===== src/rtl/uart_pkg.sv =====
// Shared types and timing helpers for the UART receive path.
package uart_pkg;

  typedef enum logic [2:0] {
    IDLE,
    START,
    DATA,
    STOP,
    BREAK
  } rx_state_t;

  function automatic int calc_cpb(input int clk_freq, input int baud);
    return clk_freq / baud;
  endfunction

  function automatic int calc_half(input int clk_freq, input int baud);
    return calc_cpb(clk_freq, baud) / 2;
  endfunction

  // Bits needed to hold CPB-1.
  function automatic int cnt_width(input int cpb);
    return (cpb > 1) ? $clog2(cpb) : 1;
  endfunction

endpackage


===== src/rtl/sync_2ff.sv =====
// Two-flop synchronizer for a single asynchronous input bit.
module sync_2ff #(
  parameter logic RESET_VAL = 1'b1
) (
  input  logic clk,
  input  logic rst,
  input  logic d,
  output logic q
);

  logic meta;

  always_ff @(posedge clk) begin
    if (rst) begin
      meta <= RESET_VAL;
      q    <= RESET_VAL;
    end else begin
      meta <= d;
      q    <= meta;
    end
  end

endmodule


===== src/rtl/uart_rx_frame.sv =====
// 8N1 UART receiver: synchronizes rx, samples mid-bit, rejects false starts
// and flags framing errors, holding off in BREAK while the line stays low.
module uart_rx_frame
  import uart_pkg::*;
#(
  parameter int CLK_FREQ = 50_000_000,
  parameter int BAUD     = 115200,
  parameter int D_WIDTH  = 8
) (
  input  logic               clk,
  input  logic               rst,
  input  logic               rx,
  output logic [D_WIDTH-1:0] rx_data,
  output logic               rx_done,
  output logic               frame_err,
  output logic               busy
);

  localparam int CPB  = calc_cpb(CLK_FREQ, BAUD);
  localparam int HALF = calc_half(CLK_FREQ, BAUD);
  localparam int CW   = cnt_width(CPB);
  localparam int BW   = (D_WIDTH > 1) ? $clog2(D_WIDTH) : 1;

  localparam logic [CW-1:0] CPB_LAST  = CW'(CPB - 1);
  localparam logic [CW-1:0] HALF_LAST = CW'(HALF - 1);
  localparam logic [BW-1:0] BIT_LAST  = BW'(D_WIDTH - 1);

  rx_state_t state, state_n;
  logic [CW-1:0]      cnt, cnt_n;
  logic [BW-1:0]      bit_idx, bit_idx_n;
  logic [D_WIDTH-1:0] shreg, shreg_n;
  logic [D_WIDTH-1:0] data_n;
  logic               done_n, err_n;
  logic               rx_s;

  sync_2ff #(.RESET_VAL(1'b1)) u_sync (
    .clk (clk),
    .rst (rst),
    .d   (rx),
    .q   (rx_s)
  );

  always_ff @(posedge clk) begin
    if (rst) begin
      state     <= IDLE;
      cnt       <= '0;
      bit_idx   <= '0;
      shreg     <= '0;
      rx_data   <= '0;
      rx_done   <= 1'b0;
      frame_err <= 1'b0;
    end else begin
      state     <= state_n;
      cnt       <= cnt_n;
      bit_idx   <= bit_idx_n;
      shreg     <= shreg_n;
      rx_data   <= data_n;
      rx_done   <= done_n;
      frame_err <= err_n;
    end
  end

  always_comb begin
    state_n   = state;
    cnt_n     = cnt;
    bit_idx_n = bit_idx;
    shreg_n   = shreg;
    data_n    = rx_data;
    done_n    = 1'b0;
    err_n     = 1'b0;

    case (state)
      IDLE: begin
        if (!rx_s) begin
          state_n = START;
          cnt_n   = '0;
        end
      end

      // Re-check the start bit at its midpoint; a high line here was a glitch.
      START: begin
        if (cnt == HALF_LAST) begin
          cnt_n     = '0;
          bit_idx_n = '0;
          state_n   = rx_s ? IDLE : DATA;
        end else begin
          cnt_n = cnt + CW'(1);
        end
      end

      DATA: begin
        if (cnt == CPB_LAST) begin
          cnt_n   = '0;
          shreg_n = {rx_s, shreg[D_WIDTH-1:1]};
          if (bit_idx == BIT_LAST) begin
            state_n = STOP;
          end else begin
            bit_idx_n = bit_idx + BW'(1);
          end
        end else begin
          cnt_n = cnt + CW'(1);
        end
      end

      // Leaving at mid stop bit lets an immediately following start edge be seen.
      STOP: begin
        if (cnt == CPB_LAST) begin
          cnt_n = '0;
          if (rx_s) begin
            data_n  = shreg;
            done_n  = 1'b1;
            state_n = IDLE;
          end else begin
            err_n   = 1'b1;
            state_n = BREAK;
          end
        end else begin
          cnt_n = cnt + CW'(1);
        end
      end

      BREAK: begin
        if (rx_s) begin
          state_n = IDLE;
        end
      end

      default: state_n = IDLE;
    endcase
  end

  assign busy = (state != IDLE);

endmodule


===== config.mk =====
export PLATFORM = asap7
export DESIGN_NAME = uart_rx_frame
export DESIGN_NICKNAME = d
export VERILOG_FILES = /design/src/rtl/uart_pkg.sv /design/src/rtl/sync_2ff.sv /design/src/rtl/uart_rx_frame.sv
export SDC_FILE = /design/constraint.sdc
export NUM_CORES = 1
export LEC_CHECK = 0
export BUFFER_PORTS_ARGS = -buffer_cell BUFx4_ASAP7_75t_R
export CAP_MARGIN = 20
export CORE_UTILIZATION = 50
export CORNER = WC
export DETAILED_ROUTE_END_ITERATION = 10
export GPL_TIMING_DRIVEN = 1
export PLACE_DENSITY = 0.7
export SETUP_SLACK_MARGIN = 5.0
export SLEW_MARGIN = 20
export SYNTH_ARGS = -nofsm -noshare
export SYNTH_HDL_FRONTEND = slang
export SYNTH_SLANG_ARGS = --single-unit
export TNS_END_PERCENT = 1

===== constraint.sdc =====
# times in ps, capacitances in fF
create_clock -name clk -period 550 [get_ports clk]
set_input_delay 137.5 -clock clk [delete_from_list [all_inputs] [get_ports clk]]
set_output_delay 137.5 -clock clk [all_outputs]
set_load 1 [all_outputs]

==> results of run 1 <==
==> power breakdown <==
group / leakage (nW) / internal, W / switching, W / total (W)
logic: 254 / 0.0000277 / 0.0000273 / 0.0000552
registers: 90.3 / 0.0000664 / 0.00000624 / 0.0000727
clock network: 11.8 / 0.0000149 / 0.0000212 / 0.0000361
==> metal layers <==
layer	vias to the layer above	track usage, %	wire length (um)
M1	659	-	-
M2	836	12.5	161
M3	56	11.1	181
M4	12	2.11	20
M5	0	1.70	7
M6	0	0	0
M7	-	0	0
==> registers in the layout (all words and copies together) (netlist names), 3 cells and up <==
signal and count:
bit_idx 3, cnt 9, rx_data 8, shreg 8, state 3
==> worst min path at each step <==
stage,startpoint,to
after floorplan,u_sync.meta$_SDFF_PP1_,u_sync.q$_SDFF_PP1_
after global placement,u_sync.meta$_SDFF_PP1_,u_sync.q$_SDFF_PP1_
after detailed placement,u_sync.meta$_SDFF_PP1_,u_sync.q$_SDFF_PP1_
after CTS,u_sync.meta$_SDFF_PP1_,u_sync.q$_SDFF_PP1_
after global routing,u_sync.meta$_SDFF_PP1_,u_sync.q$_SDFF_PP1_
final,u_sync.meta$_SDFF_PP1_,u_sync.q$_SDFF_PP1_
==> through the flow <==
step	util [%]	instance area, um2	setup WS [ps]	std cells	power (W)
2_1_floorplan	-	25.5	108	207	0.000127
3_3_place_gp	52.8	26.2	88.1	249	0.000129
3_5_place_dp	52.8	26.2	78.4	249	0.000130
4_1_cts	54.3	27.0	68.9	257	0.000164
5_1_grt	54.3	27.0	57.9	257	0.000169
6_report	54.3	27.0	65.8	257	0.000164
==> kinds of logic after synthesis <==
group	after synthesis	synth area share (%)
AOI/OAI and AO/OA	34	15.6
DFF	35	40.0
buffers and inverters	59	15.0
and+or+nand+nor	76	27.5
xor gates and xnor gates	3	1.94
==> worst register-to-register path, stage delays in order (launching register included) <==
cell and delay, ps:
DFFHQNx1 126, AND2x4 54, AO21x2 50, OR4x1 79, OR4x1 73, XOR2x2 57, AND2x4 27
==> area by class of cell <==
type | count | area [um2]
tap | 52 | 1.52
multi-input combinational | 113 | 11.5
sequential | 35 | 10.2
timing repair buffer | 16 | 1.55
clock inverter | 2 | 0.175
clock buffer | 6 | 0.569
inverter | 33 | 1.47
fill | 256 | 22.7
==> placed cells by master (no fill, tap or decap) <==
cell type   n
OA211x2    18
OR4x1       4
AOI211x1    1
XOR2x2      2
BUFx10      1
AND2x4      2
AO21x1      3
OR2x2       6
AND4x1      7
OA21x2      3
AOI21x1     2
XNOR2x1     1
INVx5       1
INVx3       1
AOI221x1    1
AND5x1      2
AO21x2      1
INVx2       2
DFFHQNx1   35
NAND2x1    29
AO22x1      1
NOR2x1      3
OAI21x1     4
INVx1      31
AND2x2      4
BUFx2       8
AND3x1     10
OR3x1       8
OR5x1       1
BUFx4      13
==> impl_metrics.toml, run 1 <==
[timing]
hold_viol = 0
clock_skew_ps = 8.08
min_period_ps = 484
max_slew_margin_pct = 29.6
period_share_pct = 88.0
final-setup-viol-count = 0
hold-worst-slack_ps = 59.2
slew_viol_final = 0
grt_setup_unrepaired = "no"
fin_tns_setup_ps = 0
worst_slew_pin_slew_ps = 225
fmax_mhz = 2070

[routing]
dr.pass1.iters = 4
routedWlPerCell_um = 1.44
drtIter0Drc = 19
via_per_inst = 6.08
ant_nets = 0
finalWirelength_um = 369
vias = 1563
post-route-drc-count = 0

[clocking]
cts_tree = "built"
root_buffer = "BUFx2"
cts_buffers = 5
cts_setup_buffers = 0
clk_latency_ps = 80
cts_hold_buf = 0
cts.sinks = 35
clkTransAtPathRegs_ps = 57
cts_resized = 0
htree_num_levels = 2
cts.path.max_buffers = 2

[worst_hold_path]
holdPathStages = 1
holdCritPathClass = "flip-flop to flip-flop"

[setup_path]
cp_max_fo = 8
worst-path-buf-inv = 0
start_kind = "flip-flop"
critPathKind = "flip-flop to flip-flop"
arrival_ps = 544
ff2ff_setup_slack_ps = 66
cp-endpoint = "cnt[8]$_SDFFE_PP0P_"
cpPeakStageDelay_ps = 126
worstReg2RegStart = "state[0]$_SDFFE_PP0P_"
required_ps = 609
reg2reg_depth = 6
critPathTopFamily = "simple AND/OR/NAND/NOR gates"
end_kind = "flip-flop"
cpMaxStageDelayCell = "DFFHQNx1"
crit_cells = 6
crit_path_start = "state[0]$_SDFFE_PP0P_"
crit_chain = "AND2x4 -> AO21x2 -> OR4x1 -> OR4x1 -> XOR2x2 -> AND2x4"
r2r-end = "cnt[8]$_SDFFE_PP0P_"

[final_layout]
area_delta_synth_final_pct = 5.71
n_antenna_cell = 0
fin_nets = 207
drive_gt1_share_pct = 30.2

[logic_synthesis]
synth_top_area_cell = "DFFHQNx1"
synth_nets = 210
synthFlopType = "DFFHQNx1"
avgSynthCellArea_um2 = 0.123
synth.distinct_cells = 29
synth.most_common_cell = "DFFHQNx1"
synthTopCellsByCount = "DFFHQNx1 (35), INVx1 (31), NAND2x1 (29)"
synth_area_um2 = 25.5
netlist.area_leader.share_pct = 40.0
yosys_warnings = 1
netlist_instances = 207
async_reset_ff_share_pct = 0
synth_top_cells_by_area = "DFFHQNx1 (40%), NAND2x1 (9.9%), OA211x2 (8.2%), INVx1 (5.3%), BUFx3 (4.5%)"
ys_seq_area_share_pct = 40.0
synth-seq-cells = 35

[floorplanning]
io-pin-count = 14
dieWidth_um = 9.14
core_um2 = 49.7
start_util_pct = 51.4
die_h_um = 9.14
dieArea_um2 = 83.6
num_rows = 26

[global_routing]
grt_max_degree = 20
gr-total-overflow = 0
grt_pass1_vias = 1499
track_usage_pct = 5.64
grt_first_pass_wirelength_um = 621

[power]
p_leak_nw = 356
power.density_mw_per_mm2 = 6080
ir_drop_v = 0.00154

[placement]
io_buffers = 13
dp_hpwl_um = 268
gp_congestion = 0.529

[status]
outcome = "finished clean"

[run]
maxCapViolCount = 0
(Power assumes the default switching activity.)
==> run 2, diff against run 1 <==
--- a/config.mk
+++ b/config.mk
@@ -5,13 +5,14 @@
 export SDC_FILE = /design/constraint.sdc
 export NUM_CORES = 1
 export LEC_CHECK = 0
-export BUFFER_PORTS_ARGS = -buffer_cell BUFx4_ASAP7_75t_R
 export CAP_MARGIN = 20
 export CORE_UTILIZATION = 50
 export CORNER = WC
+export CTS_BUF_LIST = BUFx8_ASAP7_75t_R
 export DETAILED_ROUTE_END_ITERATION = 10
+export DONT_BUFFER_PORTS = 1
 export GPL_TIMING_DRIVEN = 1
-export PLACE_DENSITY = 0.7
+export PLACE_DENSITY = 0.68
 export SETUP_SLACK_MARGIN = 5.0
 export SLEW_MARGIN = 20
 export SYNTH_ARGS = -nofsm -noshare
==> run 2 against run 1 <==
  * Clock skew decreased by 4.9 ps
  * Design area down 3.6%
  * Combinational power fell by 5.1%
  * Final cell count fell by 5.1%
  * Power rose by 5.6%
  * Non-clock buffer count decreased by 13
  * Routed wire length decreased by 3.3%
  * Core utilization decreased by 1.9 points
  * Fmax is 3.3% higher
  * Critical path type unchanged
==> impl_metrics.toml, run 2 (synthesized netlist as in run 1, its figures left out) <==
[status]
outcome = "finished clean"

[final_layout]
largest_reg_flops = 9
area_delta_synth_final_pct = 1.94
layout_commonest_cell = "DFFHQNx1"
fin_nets = 194
drive_gt1_share_pct = 25.5
n_antenna_cell = 0
largest-register = "cnt"
final_cell_mix = "DFFHQNx1 (35), INVx1 (31), NAND2x1 (29)"
reg_top3 = "cnt: 9 flops, rx_data: 8 flops, shreg: 8 flops"

[routing]
ant_nets = 0
routedWlPerCell_um = 1.46
via_per_inst = 6.31
dr.pass1.iters = 2
vias = 1540
drtIter0Drc = 22
finalWirelength_um = 357
post-route-drc-count = 0

[worst_hold_path]
holdPathStages = 1
min_to = "state[1]$_SDFFE_PP0P_"
worstHoldStart = "rst"
holdCritPathClass = "input pin to flip-flop"

[placement]
dp_hpwl_um = 253
gp_congestion = 0.521
io_buffers = 0

[timing]
final-setup-viol-count = 0
worst_slew_pin_slew_ps = 220
hold_viol = 0
slew_viol_final = 0
max_slew_margin_pct = 31.3
fin_tns_setup_ps = 0
fmax_mhz = 2130
period_share_pct = 85.2
grt_setup_unrepaired = "no"
clock_skew_ps = 3.18
min_period_ps = 469
hold-worst-slack_ps = 60.2

[power]
ir_drop_v = 0.00148
p_sw_share_pct = 31.6
combPwrFrac_pct = 30.2
p_leak_nw = 318
p_int_w = 0.000118
p_seq_share_pct = 42.2
power.density_mw_per_mm2 = 6660
clkPwrFrac_pct = 27.5
p_sw_w = 0.0000547

[global_routing]
grt_max_degree = 23
use_m2_pct = 12.0
grt_first_pass_wirelength_um = 603
grt_use_m4_pct = 2.87
gr-total-overflow = 0
grt_busiest_layer = "M2"
grt_pass1_vias = 1435
track_usage_pct = 5.45
use_m3_pct = 10.3

[setup_path]
reg2reg_depth = 6
worstReg2RegStart = "state[0]$_SDFFE_PP0P_"
cpPeakStageDelay_ps = 116
arrival_ps = 518
start_kind = "flip-flop"
cpMaxStageDelayCell = "DFFHQNx1"
r2r-end = "cnt[8]$_SDFFE_PP0P_"
crit_chain = "AND2x4 -> AO21x2 -> OR4x1 -> OR4x1 -> XOR2x2 -> AND2x4"
required_ps = 600
ff2ff_setup_slack_ps = 81
critPathKind = "flip-flop to flip-flop"
end_kind = "flip-flop"
cp_max_fo = 8

[clocking]
cts_tree = "built"
cts_hold_buf = 0
root_buffer = "BUFx8"
htree_num_levels = 2
cts_setup_buffers = 0
cts_resized = 0
clkTransAtPathRegs_ps = 22
cts_buffers = 5
cts.sinks = 35
clk_latency_ps = 67
cts.path.max_buffers = 2

[run]
maxCapViolCount = 0

[floorplanning]
dieWidth_um = 9.14
core_um2 = 49.7
start_util_pct = 51.4
num_rows = 26
die_h_um = 9.14
io-pin-count = 14
dieArea_um2 = 83.6
## run 2: cell type report
| cell class | count | area (um2) |
|---|---|---|
| inverter | 33 | 1.47 |
| timing repair buffer | 3 | 0.219 |
| clock inverter | 3 | 0.233 |
| clock buffer | 5 | 0.875 |
| fill | 247 | 23.6 |
| tap | 52 | 1.52 |
| sequential | 35 | 10.2 |
| multi-input combinational | 113 | 11.5 |
## run 2: power groups by stage
| stage | sequential [W] | clock, W | combinational, W |
|---|---|---|---|
| 6_report | 0.0000731 | 0.0000477 | 0.0000524 |
| 5_1_grt | 0.0000736 | 0.0000503 | 0.0000545 |
| 4_1_cts | 0.0000732 | 0.0000484 | 0.0000522 |
| 3_5_place_dp | 0.0000752 | 0 | 0.0000521 |
| 3_3_place_gp | 0.0000750 | 0 | 0.0000511 |
| 2_1_floorplan | 0.0000731 | 0 | 0.0000536 |
## run 2: worst max-delay path: cells and delay by family, from the launching register on
kind	cells	cell delay (ps)
simple gates	4	228
flops	1	116
xor+xnor	1	56
compound gates	1	50
## run 2: stage by stage
step | setup WS (ps) | utilization [%] | instance area, um2 | std cells | power, W
floorplan | 108 | - | 25.5 | 207 | 0.000127
global placement | 88.9 | 50.1 | 24.9 | 236 | 0.000126
detailed placement | 79.5 | 50.1 | 24.9 | 236 | 0.000127
CTS | 82.2 | 52.4 | 26.0 | 244 | 0.000174
global route | 69.8 | 52.4 | 26.0 | 244 | 0.000179
finish | 81.4 | 52.4 | 26.0 | 244 | 0.000173
## run 2: metal layers
layer	wire length, um	share of wire (%)
M2	153	43
M3	170	48
M4	26	7.3
M5	6	1.7
M6	0	0
M7	0	0
## run 2: worst max path at each step
| stage | start | endpoint | slack, ps |
|---|---|---|---|
| 3_3_place_gp | state[0]$_SDFFE_PP0P_ | cnt[8]$_SDFFE_PP0P_ | 89 |
| 5_1_grt | state[0]$_SDFFE_PP0P_ | cnt[8]$_SDFFE_PP0P_ | 70 |
| 2_1_floorplan | state[1]$_SDFFE_PP0P_ | cnt[8]$_SDFFE_PP0P_ | 108 |
| 3_5_place_dp | state[0]$_SDFFE_PP0P_ | cnt[8]$_SDFFE_PP0P_ | 80 |
| 6_report | state[0]$_SDFFE_PP0P_ | cnt[8]$_SDFFE_PP0P_ | 81 |
| 4_1_cts | state[0]$_SDFFE_PP0P_ | cnt[8]$_SDFFE_PP0P_ | 82 |
==> run 3, diff against run 2 <==
--- a/config.mk
+++ b/config.mk
@@ -6,16 +6,17 @@
 export NUM_CORES = 1
 export LEC_CHECK = 0
 export CAP_MARGIN = 20
-export CORE_UTILIZATION = 50
+export CORE_UTILIZATION = 35
 export CORNER = WC
 export CTS_BUF_LIST = BUFx8_ASAP7_75t_R
 export DETAILED_ROUTE_END_ITERATION = 10
 export DONT_BUFFER_PORTS = 1
 export GPL_TIMING_DRIVEN = 1
-export PLACE_DENSITY = 0.68
 export SETUP_SLACK_MARGIN = 5.0
 export SLEW_MARGIN = 20
 export SYNTH_ARGS = -nofsm -noshare
 export SYNTH_HDL_FRONTEND = slang
+export SYNTH_HIERARCHICAL = 1
+export SYNTH_MINIMUM_KEEP_SIZE = 0
 export SYNTH_SLANG_ARGS = --single-unit
 export TNS_END_PERCENT = 1
==> run 3 against run 2 <==
  * Synthesized cell count is 3.4% higher
  * Register-to-register slack better by 35 ps
  * Critical path depth is 4 lower
  * Largest cell class unchanged
==> impl_metrics.toml, run 3 <==
[floorplanning]
start_util_pct = 35.5
core_um2 = 75.1
num_rows = 32
io-pin-count = 14
dieArea_um2 = 115
dieWidth_um = 10.7
die_h_um = 10.7

[routing]
dr_wl_m3_um = 169
dr.pass1.iters = 4
routedWlPerCell_um = 1.43
finalWirelength_um = 370
drtIter0Drc = 69
route.m4.wl_um = 34
highest_layer = "M5"
post-route-drc-count = 0
vias = 1578
via_per_inst = 6.12
wl_m2_um = 159
ant_nets = 0

[timing]
fin_tns_setup_ps = 0
slew_viol_final = 0
hold-worst-slack_ps = 61.1
grt_setup_unrepaired = "no"
min_period_ps = 434
max_slew_margin_pct = 59.0
final-setup-viol-count = 0
fmax_mhz = 2300
period_share_pct = 79.0
clock_skew_ps = 3.32
setup_ws_ps = 116
hold_viol = 0
worst_slew_pin_slew_ps = 131

[logic_synthesis]
async_reset_ff_share_pct = 0
synthTopCellsByCount = "DFFHQNx1 (35), NAND2x1 (26), INVx1 (25)"
synth.distinct_cells = 33
synth_top_cells_by_area = "DFFHQNx1 (38%), NAND2x1 (8.5%), OA211x2 (7.4%), BUFx2 (5.7%), AND3x1 (4.6%)"
yosys_warnings = 33
synth_top_area_cell = "DFFHQNx1"
avgSynthCellArea_um2 = 0.124
netlist.area_leader.share_pct = 38.3
synthFlopType = "DFFHQNx1"
synth_area_um2 = 26.6
synth-seq-cells = 35
netlist_instances = 214
synth.most_common_cell = "DFFHQNx1"
synth_nets = 217
ys_seq_area_share_pct = 38.3

[placement]
dp_hpwl_um = 267
dpl.cell_count = 250
pre_cts_slack_ps = 114
gp_congestion = 0.475
io_buffers = 0

[clocking]
cts_resized = 0
cts.path.max_buffers = 2
cts_setup_buffers = 0
cts_tree = "built"
clkTransAtPathRegs_ps = 22
cts_buffers = 5
cts_hold_buf = 0
root_buffer = "BUFx8"
cts.sinks = 35
htree_num_levels = 2
clk_latency_ps = 67

[setup_path]
critPathKind = "flip-flop to output port"
arrival_ps = 297
cp_max_fo = 9
start_kind = "flip-flop"
required_ps = 413
end_kind = "output port"

[worst_hold_path]
holdCritPathClass = "input pin to flip-flop"

[power]
p_leak_nw = 317
power.density_mw_per_mm2 = 5720
ir_drop_v = 0.00163

[global_routing]
grt_pass1_vias = 1433
track_usage_pct = 4.27
grt_max_degree = 18
grt_first_pass_wirelength_um = 625
gr-total-overflow = 0

[final_layout]
layout_commonest_cell = "DFFHQNx1"
nFillCells = 362
largest-register = "cnt"
largest_reg_flops = 9
drive_gt1_share_pct = 24.7
n_antenna_cell = 0
final_cell_mix = "DFFHQNx1 (35), NAND2x1 (26), INVx1 (25)"
area_delta_synth_final_pct = 1.75
stdcell_count = 258
fin_nets = 196
reg_top3 = "cnt: 9 flops, rx_data: 8 flops, shreg: 8 flops"

[run]
maxCapViolCount = 0

[status]
outcome = "finished clean"
## run 3: layout make-up
cell class                 instances  area [um2]  share of cell area [%]
multi-input combinational        123        12.6                    46.3
sequential                        35        10.2                    37.7
tap                               64        1.87                    6.89
inverter                          26        1.15                    4.25
clock buffer                       6        1.05                    3.87
timing repair buffer               2       0.146                   0.538
clock inverter                     2       0.131                   0.484
## run 3: worst paths after layout
check,from,to,slack (ps),cells past startpoint
hold / removal,rst,bit_idx[2]$_SDFFE_PP0P_,61,1
setup reg to reg,state[0]$_SDFFE_PP0P_,cnt[8]$_SDFFE_PP0P_,117,5
setup / recovery,state[2]$_SDFFE_PP0P_,busy,116,2
hold reg to reg,u_sync/meta$_SDFF_PP1_,u_sync/q$_SDFF_PP1_,75,1
## run 3: report_power, final
group          total [W]  internal (W)  switching (W)
sequential     0.0000701     0.0000643     0.00000570
combinational  0.0000344     0.0000165      0.0000177
clock          0.0000505     0.0000298      0.0000206
total           0.000155      0.000111      0.0000440
## run 3: critical path, cell delays in order, from the launching register on
cell	delay, ps
DFFHQNx1	126
NAND2x1	56
OR2x2	47
## run 3: stage by stage
stage / util [%] / instance area (um2) / power [W]
after global placement: 34.5 / 25.9 / 0.000106
after global routing: 36.1 / 27.1 / 0.000159
after detailed placement: 34.5 / 25.9 / 0.000106
final: 36.1 / 27.1 / 0.000155
after CTS: 36.1 / 27.1 / 0.000155
after floorplan: - / 26.6 / 0.000107
## run 3: metal layers
metal,GRT usage (%),up-vias
M1,-,651
M2,9.56,854
M3,7.99,64
M4,2.13,9
M5,1.31,0
M6,0,0
M7,0,-
## run 3: logic make-up (layout without fill, tap and decap cells)
logic type / Yosys count / after routing / share of synthesized area (%)
XOR/XNOR: 4 / 4 / 2.41
AND/OR/NAND/NOR: 86 / 86 / 30.6
AO/OA/AOI/OAI: 33 / 33 / 14.1
buffers and inverters: 56 / 36 / 14.6
flip-flops: 35 / 35 / 38.3
